--- config.mk ---
export PLATFORM = asap7
export DESIGN_NAME = tick_sched
export DESIGN_NICKNAME = d
export VERILOG_FILES = /design/src/rtl/tick_sched.sv
export SDC_FILE = /design/constraint.sdc
export NUM_CORES = 1
export LEC_CHECK = 0
export ABC_AREA = 1
export BUFFER_PORTS_ARGS = -buffer_cell BUFx2_ASAP7_75t_R
export CORE_UTILIZATION = 55
export CORNER = BC
export DETAILED_ROUTE_END_ITERATION = 16
export PLACE_DENSITY = 0.76
export SETUP_SLACK_MARGIN = 50.0
export SYNTH_ARGS = -nofsm -noshare
export SYNTH_HDL_FRONTEND = slang
export SYNTH_SLANG_ARGS = --single-unit
--- constraint.sdc ---
# times in ps, capacitances in fF
create_clock -name clk -period 250 [get_ports clk]
set_clock_uncertainty 20 [all_clocks]
set_input_delay 25 -clock clk [delete_from_list [all_inputs] [get_ports clk]]
set_output_delay 25 -clock clk [all_outputs]
set_load 1 [all_outputs]
--- src/rtl/tick_sched.sv ---
// rtl/tick_sched.sv - programmable prescaler tick scheduler with periodic and one-shot runs
module tick_sched #(
  parameter int               DIV_W       = 20,
  parameter int               CNT_W       = 8,
  parameter logic [DIV_W-1:0] DEFAULT_DIV = 20'hFFFFF
) (
  input  logic             clk,
  input  logic             rst_n,
  input  logic [DIV_W-1:0] cfg_div,
  input  logic             cfg_mode,
  input  logic [CNT_W-1:0] cfg_ticks,
  input  logic             cfg_load,
  input  logic             start,
  input  logic             stop,
  output logic             tick,
  output logic             slow_out,
  output logic             busy,
  output logic             done
);

  typedef enum logic [1:0] {
    IDLE   = 2'd0,
    RUN    = 2'd1,
    FINISH = 2'd2
  } state_t;

  state_t             state, state_n;
  logic [DIV_W-1:0]   div_reg, div_n;
  logic               mode_reg, mode_n;
  logic [CNT_W-1:0]   ticks_reg, ticks_n;
  logic [DIV_W-1:0]   pre, pre_n;
  logic [CNT_W-1:0]   remaining, remaining_n;
  logic               tick_n, slow_n, busy_n, done_n;

  // State, configuration, prescaler and registered outputs.
  always_ff @(posedge clk) begin
    if (!rst_n) begin
      state     <= IDLE;
      div_reg   <= DEFAULT_DIV;
      mode_reg  <= 1'b0;
      ticks_reg <= '0;
      pre       <= '0;
      remaining <= '0;
      tick      <= 1'b0;
      slow_out  <= 1'b0;
      busy      <= 1'b0;
      done      <= 1'b0;
    end else begin
      state     <= state_n;
      div_reg   <= div_n;
      mode_reg  <= mode_n;
      ticks_reg <= ticks_n;
      pre       <= pre_n;
      remaining <= remaining_n;
      tick      <= tick_n;
      slow_out  <= slow_n;
      busy      <= busy_n;
      done      <= done_n;
    end
  end

  // Next-state and next-output decode; tick and done are single-cycle by default.
  always_comb begin
    state_n     = state;
    div_n       = div_reg;
    mode_n      = mode_reg;
    ticks_n     = ticks_reg;
    pre_n       = pre;
    remaining_n = remaining;
    tick_n      = 1'b0;
    slow_n      = slow_out;
    busy_n      = busy;
    done_n      = 1'b0;

    case (state)
      IDLE: begin
        // A load coincident with start takes effect for that start.
        if (cfg_load) begin
          div_n   = cfg_div;
          mode_n  = cfg_mode;
          ticks_n = cfg_ticks;
        end
        if (start && !stop) begin
          if (mode_n && (ticks_n == '0)) begin
            state_n = FINISH;
            done_n  = 1'b1;
            busy_n  = 1'b0;
          end else begin
            state_n     = RUN;
            pre_n       = '0;
            remaining_n = ticks_n;
            busy_n      = 1'b1;
          end
        end
      end

      RUN: begin
        if (stop) begin
          // Abort beats a coincident terminal count: no tick, no done.
          state_n = IDLE;
          pre_n   = '0;
          slow_n  = 1'b0;
          busy_n  = 1'b0;
        end else if (pre == div_reg) begin
          pre_n  = '0;
          tick_n = 1'b1;
          slow_n = ~slow_out;
          if (mode_reg) begin
            if (remaining == CNT_W'(1)) begin
              state_n     = FINISH;
              busy_n      = 1'b0;
              done_n      = 1'b1;
              remaining_n = '0;
            end else begin
              remaining_n = remaining - CNT_W'(1);
            end
          end
        end else begin
          pre_n = pre + DIV_W'(1);
        end
      end

      FINISH: begin
        state_n = IDLE;
        busy_n  = 1'b0;
      end

      default: begin
        state_n = IDLE;
        busy_n  = 1'b0;
      end
    endcase
  end

endmodule

======== Word-level counts from Yosys, hierarchy flattened ========
Cells that the tools add are included.
W data, S select, Z words.
cells by class
  add/subtract/negate cells ............... 2
  $mul .................................... 0
  div/mod/pow operators ................... 0
  magnitude comparators ................... 0
  eq/ne operators ......................... 11
  shift operators ......................... 0
  muxes and demuxes ....................... 40
  bitwise gates (word level) .............. 3
  reduce and logical (&&, ||, !) cells .... 13
operator list
  operator                 number
  $mux W20                 4
  $mux W8                  8
  $pmux W20 S2             1
  $add A20 B1 Y20 const B  1
  $eq A20 B20 Y1           1
  $mux W1                  17
  $pmux W8 S2              1
  $mux W2                  6
  $ne A2 B2 Y1 const B     5
  $ne A3 B3 Y1 const B     3
  $eq A8 B1 Y1 const B     1
  $logic_not A8 Y1         1
  $sub A8 B1 Y8 const B    1
  $reduce_and A6 Y1        1
  $pmux W1 S2              2
  $pmux W2 S2              1
  $reduce_and A2 Y1        2
  $reduce_and A4 Y1        1
  $reduce_bool A2 Y1       2
  $not A1 Y1               3
  $reduce_and A3 Y1        1
  $reduce_or A3 Y1         1
  $eq A2 B1 Y1 const B     1
  $logic_and A1 B1 Y1      2
  2 further kinds          2
storage, ports and cells
  flip-flop bits (word level) ............. 63
  bits in latches ......................... 0
  memory bits (writable) .................. 0
  ROM bits ................................ 0
  input port bits ......................... 34
  output and inout port bits .............. 4
  memories kept ........................... 0

======== Depth between registers and ports, before layout ========
Gate-level depths: netlist of the first run.
  depth after elaboration ................. 7
  depth in mapped cells ................... 12
  depth with buffers taken out ............ 11

======== Worst setup path before layout of the first run ========
OpenSTA, ideal clock, no wires.
  path kind ............................... reg2reg
  from .................................... reg pre[9]
  to ...................................... reg pre[10]
  library setup time ...................... 15.1 ps
  arrival time ............................ 203.4 ps
  data required time ...................... 214.9 ps
  setup slack ............................. 11.5 ps
  stages on the path, launching flop included .. 11
  path buffers ............................ 1
  cell sequence ........................... DFFHQNx1 XOR2x2 NOR2x1 NAND2x1 NOR2x1 NAND2x1 NOR2x2 NOR2x2 BUFx6f AND3x1 OA21x2
on the way
  cells in the longest elaborated chain, start to end .. 4
  elaborated cells between the ends (all ways) .. 5
  those cells by class .................... 1 x add/sub; 1 x eq/ne; 3 x mux
ends and longest elaborated chain
  what                                                      line      RTL
  from (decl)                                               31        logic [DIV_W-1:0] pre, pre_n;
  from (signal assigned)                                    53        pre <= pre_n;
  $add A20 B1 Y20 / $eq A20 B20 Y1 (equally long branches)  119, 104
  $mux W20 *                                                104       end else if (pre == div_reg) begin
  $mux W20 *                                                98        if (stop) begin
  $pmux W20 S2 *                                            75        case (state)
Mark *: on every way between the ends. The rest lies on a longest branch, timed or not.
A chain may end at the register's enable or synchronous reset.

======== Worst setup path after layout of the first run ========
  from .................................... reg pre[19]
  to ...................................... reg pre[6]
on the way
  cells in the longest elaborated chain, start to end .. 4
ends and longest elaborated chain
  what            line
  $eq A20 B20 Y1  104
  $mux W20        104
  $mux W20        98
  $pmux W20 S2    75
Every way passes these cells.

==> impl_metrics.tcl, run 1 <==
set metrics [dict create \
    gp_congestion 0.564 \
    end_kind "flip-flop" \
    vdd_drop_max_mv 5.22 \
    crit_arrival_ps 248 \
    cts_tree "done" \
    areaGrowthSynthToFinish_pct 27.5 \
    required_ps 269 \
    num-fill-cells 503 \
    clkTransAtPathRegs_ps 24 \
    startpoint_type "flip-flop" \
    drc_errors 0 \
    ys_seq_area_share_pct 30.7 \
    grt_use_total_pct 9.58 \
    root_buffer "BUFx2" \
    grt_max_degree 27 \
    viasPerCell 6.20 \
    synthFlopType "DFFHQNx1" \
    cts_buffers 9 \
    fin_crit_ps 229 \
    whs_path_depth 4 \
    grt_pass1_wl_mm 1.89 \
    crit_type "flip-flop to flip-flop" \
    reg2reg_slack_ps 21 \
    max_freq_mhz 4360 \
    dp.cells 599 \
    drv_slew 0 \
    ys_types 30 \
    fin_nets 665 \
    clk_latency_ps 47 \
    hold_class "input port to flip-flop" \
    worst_pin_slew_ps 77.0 \
    critPathMaxFanout 6 \
    overflow 0 \
    cts_buffer_depth 2 \
    synth_cells 483 \
    first_pass_iters 4 \
    initial_core_util_pct 55.7 \
    antenna_left 0 \
    netlist_area_sq_um 58.9 \
    drive_gt1_share_pct 46.8 \
    setup_viol 0 \
    rsz0062_at_grt "true" \
    num_vias 4410 \
    rr_worst_depth 9 \
    hold_violations 0 \
    ios 38 \
    fp.dieW_microns 12.3 \
    diodes 0 \
    avgSynthCellArea_sq_um 0.122 \
    relSlewSlack_pct 75.9 \
    wl_mm 1.13 \
    port_buffers 37 \
    p_leak_uw 0.0497 \
    final_cells 711 \
    htree_levels 3 \
    cap_violations 0 \
    synth_warnings 1 \
    power.density_nw_per_um2 13400 \
    synthesis.nets 517 \
    ys_async_sr_fraction_pct 0 \
    grt_pass1_vias 4291 \
    num_rows 38 \
    period_share_pct 91.7 \
    dieArea_sq_um 152 \
    status "finished clean" \
    fp.dieH_microns 12.3 \
    ys_ff_latch 62 \
    drt-initial-drc-count 79 \
    coreArea_sq_um 106 \
    hpwl_microns 768 \
    finalSetupTns_ps 0 \
    cts_num_sinks 62 \
    routedWlPerCell_microns 1.59 \
]
stage by stage:
step	hold slack (ps)	util (%)	power, uW	area, sq um	setup slack (ps)
2_1_floorplan	10.6	-	632	59.1	14.7
3_5_place_dp	22.4	60.9	665	64.5	12.4
6_report	2.48	71.0	1010	75.1	20.6
4_1_cts	0.511	69.4	997	73.5	25.2
5_1_grt	0.432	71.0	1040	75.1	14.6
3_3_place_gp	22.1	60.9	663	64.5	13.7
synthesized netlist by cell type (13+ instances only):
| library cell | count | share of area [%] |
|---|---|---|
| INVx1 | 64 | 4.8 |
| NOR2x1 | 53 | 7.9 |
| OAI21x1 | 17 | 3.4 |
| BUFx2 | 13 | 1.6 |
| AO21x1 | 54 | 8.0 |
| AND2x2 | 17 | 2.5 |
| OA21x2 | 35 | 6.1 |
| DFFHQNx1 | 62 | 31 |
| AOI21x1 | 27 | 5.3 |
| XOR2x2 | 24 | 6.5 |
| AND3x1 | 15 | 2.2 |
| NAND2x1 | 36 | 5.3 |
report_power, final:
part,internal [uW],switching [uW]
Sequential,401,21.8
Clock,167,141
Combinational,140,138
what timing repair did:
item	CTS	global route
cloned	2	1
setup endpoints to repair	32	33
pin swaps	8	6
hold endpoints to repair	40	1
hold buffers	65	1
gates resized for setup	16	10
setup buffers	17	11
kinds of logic after synthesis:
group	synth area share, %
compound gates	23.7
xor+xnor	11.6
buf+inv	8.69
flops	30.7
simple gates	25.3
placed cells by master (no fill, tap or decap), types with 4 or more instances in the layout:
| cell type | Yosys | layout |
|---|---|---|
| BUFx2 | 13 | 113 |
| INVx1 | 64 | 64 |
| DFFHQNx1 | 62 | 55 |
| AO21x1 | 54 | 52 |
| NOR2x1 | 53 | 51 |
| BUFx3 | 7 | 47 |
| OA21x2 | 35 | 35 |
| NAND2x1 | 36 | 34 |
| AOI21x1 | 27 | 27 |
| XOR2x2 | 24 | 24 |
| OAI21x1 | 17 | 17 |
| AND3x1 | 15 | 14 |
| AND2x2 | 17 | 12 |
| XNOR2x2 | 12 | 12 |
| NAND3x1 | 12 | 9 |
| BUFx6f | 4 | 9 |
| NOR2x2 | 4 | 7 |
| DFFHQNx2 | 0 | 7 |
| AND2x4 | 0 | 5 |
| NAND3x2 | 1 | 4 |
| XOR2x1 | 4 | 4 |
| BUFx12 | 0 | 4 |
routing by layer:
metal | GRT usage [%] | up-vias | wire (microns)
M7 | 0 | - | 0
M6 | 0 | 0 | 0
M5 | 3.34 | 0 | 33
M4 | 1.83 | 36 | 88
M3 | 19.4 | 207 | 569
M2 | 22.0 | 2336 | 439
M1 | - | 1831 | -
final timing paths:
check                              start      endpoint
worst max register to register   pre[19]        pre[6]
worst max-delay path             pre[19]        pre[6]
worst min-delay path            cfg_load  ticks_reg[3]
worst min register to register  slow_out      slow_out
layout make-up:
type / count / area [sq um] / area share [%]
tap: 76 / 2.22 / 2.95
timing repair buffer: 160 / 13.0 / 17.3
clock buffer: 14 / 1.71 / 2.27
inverter: 67 / 3.00 / 4.00
sequential: 62 / 18.2 / 24.2
multi-input combinational: 331 / 36.9 / 49.2
clock inverter: 1 / 0.0729 / 0.0970
worst max-delay path: stages (launching register included):
cell and delay [ps]:
DFFHQNx1 48, XNOR2x2 32, INVx1 9, NOR3x1 16
NAND2x2 16, NOR2x2 14, NOR2x2 17, BUFx6f 19
AND2x2 14, OA21x2 14
No activity file was read; power rests on OpenSTA's default activity.
==> run 2, diff against run 1 <==
--- a/config.mk
+++ b/config.mk
@@ -9,8 +9,9 @@
 export BUFFER_PORTS_ARGS = -buffer_cell BUFx2_ASAP7_75t_R
 export CORE_UTILIZATION = 55
 export CORNER = BC
+export CTS_BUF_LIST = BUFx4_ASAP7_75t_R
 export DETAILED_ROUTE_END_ITERATION = 16
-export PLACE_DENSITY = 0.76
+export PLACE_DENSITY_LB_ADDON = 0.15
 export SETUP_SLACK_MARGIN = 50.0
 export SYNTH_ARGS = -nofsm -noshare
 export SYNTH_HDL_FRONTEND = slang
==> impl_metrics.tcl, run 2 (same netlist as run 1, synthesis figures left out) <==
set metrics [dict create \
    status "finished clean" \
    first_pass_iters 4 \
    regToRegEndpoint "pre[4]" \
    hold_start "rst_n" \
    post-route-util_pct 69.2 \
    num_vias 4319 \
    m3_usage_pct 19.8 \
    min_to "state[0]" \
    fin_area_sq_um 73.2 \
    gp_congestion 0.580 \
    reg2reg_slack_ps 24 \
    relSlewSlack_pct 69.8 \
    viasPerCell 6.18 \
    fp.dieW_microns 12.3 \
    required_ps 269 \
    power.density_nw_per_um2 12700 \
    hold_class "input port to flip-flop" \
    hpwl_microns 786 \
    max_freq_mhz 4420 \
    dieArea_sq_um 152 \
    areaGrowthSynthToFinish_pct 24.3 \
    port_buffers 37 \
    grt_use_total_pct 9.54 \
    fin_nets 652 \
    coreArea_sq_um 106 \
    finalWorstSetupSlack_ps 23.8 \
    dp.cells 599 \
    vdd_drop_max_mv 5.43 \
    grt_max_degree 38 \
    rsz0062_at_grt "true" \
    grt_pass1_vias 4243 \
    whs_path_depth 4 \
    final_cells 699 \
    startpoint_type "flip-flop" \
    r2r-start "div_reg[9]" \
    drt-initial-drc-count 72 \
    grt_pass1_wl_mm 1.87 \
    critPathMaxFanout 6 \
    cts_tree "done" \
    clkTransAtPathRegs_ps 16 \
    worst_pin_slew_ps 96.5 \
    cts_buffers 9 \
    finalSetupTns_ps 0 \
    placed_area_sq_um 64.5 \
    final_cell_mix "BUFx2, INVx1, DFFHQNx1" \
    crit_type "flip-flop to flip-flop" \
    setup_viol 0 \
    overflow 0 \
    num_rows 38 \
    fp.dieH_microns 12.3 \
    cts_buffer_depth 2 \
    use_m4_pct 2.41 \
    cts_num_sinks 62 \
    diodes 0 \
    routedWlPerCell_microns 1.61 \
    period_share_pct 90.5 \
    ios 38 \
    wl_mm 1.13 \
    root_buffer "BUFx4" \
    drc_errors 0 \
    end_kind "flip-flop" \
    pre_cts_slack_ps 12.2 \
    num-fill-cells 555 \
    top_usage_layer "M2" \
    p_leak_uw 0.0481 \
    final_common_cell "BUFx2" \
    drv_slew 0 \
    crit_arrival_ps 245 \
    cap_violations 0 \
    initial_core_util_pct 55.7 \
    grtUsagem2_pct 20.6 \
    hold_violations 0 \
    fin_crit_ps 226 \
    htree_levels 3 \
    clk_latency_ps 47 \
    antenna_left 0 \
    drive_gt1_share_pct 45.1 \
    rr_worst_depth 10 \
]
## run 2: how the worst max path moves through the flow
stage	startpoint	endpoint	slack, ps	depth (start not counted)
global route	div_reg[9]	pre[4]	18	10
global placement	cfg_load	pre[5]	14	9
finish	div_reg[9]	pre[4]	24	10
CTS	div_reg[17]	pre[10]	22	10
floorplan	pre[9]	pre[10]	15	10
detailed placement	cfg_load	pre[7]	12	9
## run 2: worst max-delay path, stage by stage, from the launching register on
cell and delay, ps:
DFFHQNx1 45, XOR2x2 29, NOR2x1 8, NAND2x1 11, NOR2x1 12, NAND2x2 15
NOR2x2 13, NOR2x2 15, BUFx6f 17, OA21x2 16, OA21x2 14
## run 2: final cells by class
cell class                 count  area, sq um  area share [%]
tap                           76         2.22            3.03
inverter                      67         2.99            4.08
clock inverter                 6        0.379           0.518
sequential                    62         18.1            24.8
clock buffer                  10         1.02            1.39
timing repair buffer         148         11.9            16.3
multi-input combinational    330         36.6            49.9
## run 2: report_power, final
part	switching (uW)	internal [uW]
sequential	22.1	403
clock	143	104
combinational	130	128
## run 2: stage by stage
step                hold slack (ps)  power, uW
floorplan                      10.6        632
global placement               21.8        663
detailed placement             23.0        665
CTS                           0.938        930
global route                   1.07        955
finish                         1.75        931
## run 2: metal layers
layer  wire length (microns)  share of wire (%)  vias to the layer above
M1                         -                  -                     1809
M2                       438                 39                     2284
M3                       575                 51                      184
M4                        75                6.7                       42
M5                        38                3.4                        0
M6                         0                  0                        0
M7                         0                  0                        -
## run 2: repair_timing
item / in CTS / in global routing
pin swaps: 10 / 7
endpoints found under the setup margin: 32 / 33
hold buffers: 62 / 0
hold endpoints to repair: 37 / 0
setup buffers: 12 / 10
gates resized for setup: 6 / 9
==> run 3, diff against run 2 <==
==> constraint.sdc (replaced) <==
# times in ps, capacitances in fF
create_clock -name clk -period 230 [get_ports clk]
set_clock_uncertainty 20 [all_clocks]
set_input_delay 23 -clock clk [delete_from_list [all_inputs] [get_ports clk]]
set_output_delay 23 -clock clk [all_outputs]
set_load 1 [all_outputs]
==> impl_metrics.tcl, run 3 (same netlist as run 1, synthesis figures left out) <==
set metrics [dict create \
    status "finished clean" \
    worst_pin_slew_ps 76.8 \
    max_freq_mhz 4440 \
    power.density_nw_per_um2 13500 \
    pre_cts_slack_ps -4.01 \
    wl_m4_microns 82 \
    m3_length_microns 584 \
    final_cells 732 \
    regToRegEndpoint "pre[2]" \
    grt_use_total_pct 9.77 \
    initial_core_util_pct 55.7 \
    ios 38 \
    antenna_left 0 \
    coreArea_sq_um 106 \
    gp_congestion 0.537 \
    final_common_cell "BUFx2" \
    hold_violations 0 \
    regArea_sq_um 18.1 \
    num_rows 38 \
    hpwl_microns 825 \
    areaGrowthSynthToFinish_pct 30.9 \
    period_share_pct 97.8 \
    cp_slowest_cell "DFFHQNx2" \
    grt_max_degree 26 \
    hold_class "input port to flip-flop" \
    drv_slew 0 \
    cts_buffer_depth 2 \
    grt_pass1_wl_mm 1.91 \
    cpPeakStageDelay_ps 44 \
    crit_end "pre[2]" \
    cap_violations 0 \
    crit_type "flip-flop to flip-flop" \
    fp.dieH_microns 12.3 \
    root_buffer "BUFx4" \
    num_vias 4506 \
    cts_num_sinks 62 \
    rr_worst_depth 10 \
    first_pass_iters 4 \
    r2r-start "pre[9]" \
    path_buf_inv 1 \
    viasPerCell 6.16 \
    wl_m2_microns 478 \
    setup_viol 0 \
    startpoint_type "flip-flop" \
    crit_family "simple AND/OR/NAND/NOR gates" \
    dp.cells 633 \
    crit_start "pre[9]" \
    vdd_drop_max_mv 5.21 \
    port_buffers 37 \
    finalWorstSetupSlack_ps 4.95 \
    critPathMaxFanout 6 \
    wl_mm 1.18 \
    fp.dieW_microns 12.3 \
    p_leak_uw 0.0526 \
    reg2reg_slack_ps 5 \
    required_ps 249 \
    crit_arrival_ps 244 \
    dieArea_sq_um 152 \
    fin_crit_ps 225 \
    path_depth 10 \
    diodes 0 \
    clkTransAtPathRegs_ps 16 \
    drt-initial-drc-count 55 \
    relSlewSlack_pct 76.0 \
    clk_latency_ps 46 \
    multi_input_area_sq_um 37.2 \
    crit_chain "XOR2x2 > NOR2x1 > NAND2x1 > NOR2x1 > NAND2x2 > NOR2x2 > NOR2x2 > BUFx6f > AND2x4 > OA21x2" \
    final_cell_mix "BUFx2, BUFx3, INVx1" \
    grt_pass1_vias 4349 \
    num-fill-cells 523 \
    rsz0062_at_grt "true" \
    drc_errors 0 \
    cts_buffers 9 \
    overflow 0 \
    drive_gt1_share_pct 48.0 \
    htree_levels 3 \
    end_kind "flip-flop" \
    cts_tree "done" \
    fin_nets 685 \
    routedWlPerCell_microns 1.61 \
]
==> run 3: cell types whose count changed in the layout (fill, tap and decap cells not counted), sizes merged <==
cell  before  now
INV       73   72
BUF      158  191
NOR2      57   58
==> run 3: cell type report <==
cell class,instances,area share [%]
multi-input combinational,331,48.2
sequential,62,23.5
timing repair buffer,180,19.6
inverter,67,3.91
tap,76,2.87
clock buffer,11,1.46
clock inverter,5,0.416
==> run 3: layer usage <==
| metal | vias up | part of all wire [%] | global-route usage [%] |
|---|---|---|---|
| M3 | 205 | 49 | 20.0 |
| M1 | 1874 | - | - |
| M4 | 40 | 6.9 | 2.30 |
| M7 | - | 0 | 0 |
| M6 | 0 | 0 | 0 |
| M5 | 0 | 3.0 | 3.42 |
| M2 | 2387 | 40 | 21.9 |
==> run 3: power by group <==
group	leakage, uW	switching, uW	internal [uW]
combinational	0.0418	149	154
clock	0.00103	152	122
sequential	0.00979	22.2	438
==> run 3: worst register-to-register path: cells and delay by family, from the launching register on <==
family	cells	stage delay [ps]
AOI/OAI and AO/OA	1	15
xor gates and xnor gates	1	27
buffers and inverters	1	19
DFF	1	44
and+or+nand+nor	7	94
==> run 3: metrics by stage <==
stage / hold WS (ps) / setup TNS, ps / total power (uW) / utilization, % / instance area, sq um
3_5_place_dp: 21.3 / -10.2 / 744 / 64.1 / 67.9
6_report: 1.55 / 0 / 1040 / 72.9 / 77.1
2_1_floorplan: 8.57 / -16.3 / 687 / - / 59.1
4_1_cts: 0.679 / 0 / 1030 / 70.9 / 75.1
3_3_place_gp: 21.3 / -1.18 / 741 / 64.1 / 67.9
5_1_grt: 0.800 / -0.593 / 1060 / 72.9 / 77.1
==> run 3: repair_timing <==
item / in CTS / in global routing
endpoints found under the hold margin: 39 / 0
hold buffers: 64 / 0
gates resized for setup: 7 / 17
setup buffers: 7 / 11
pin swaps: 10 / 18
cloned: 1 / 0
setup endpoints to repair: 52 / 38
==> run 3: worst min path at each step <==
stage,startpoint,endpoint,cells after the start
after detailed placement,cfg_ticks[6],ticks_reg[6],2
after global placement,cfg_ticks[6],ticks_reg[6],2
after global routing,cfg_ticks[3],ticks_reg[3],6
after floorplan,cfg_mode,mode_reg,1
final,cfg_ticks[3],ticks_reg[3],6
after CTS,rst_n,pre[2],3
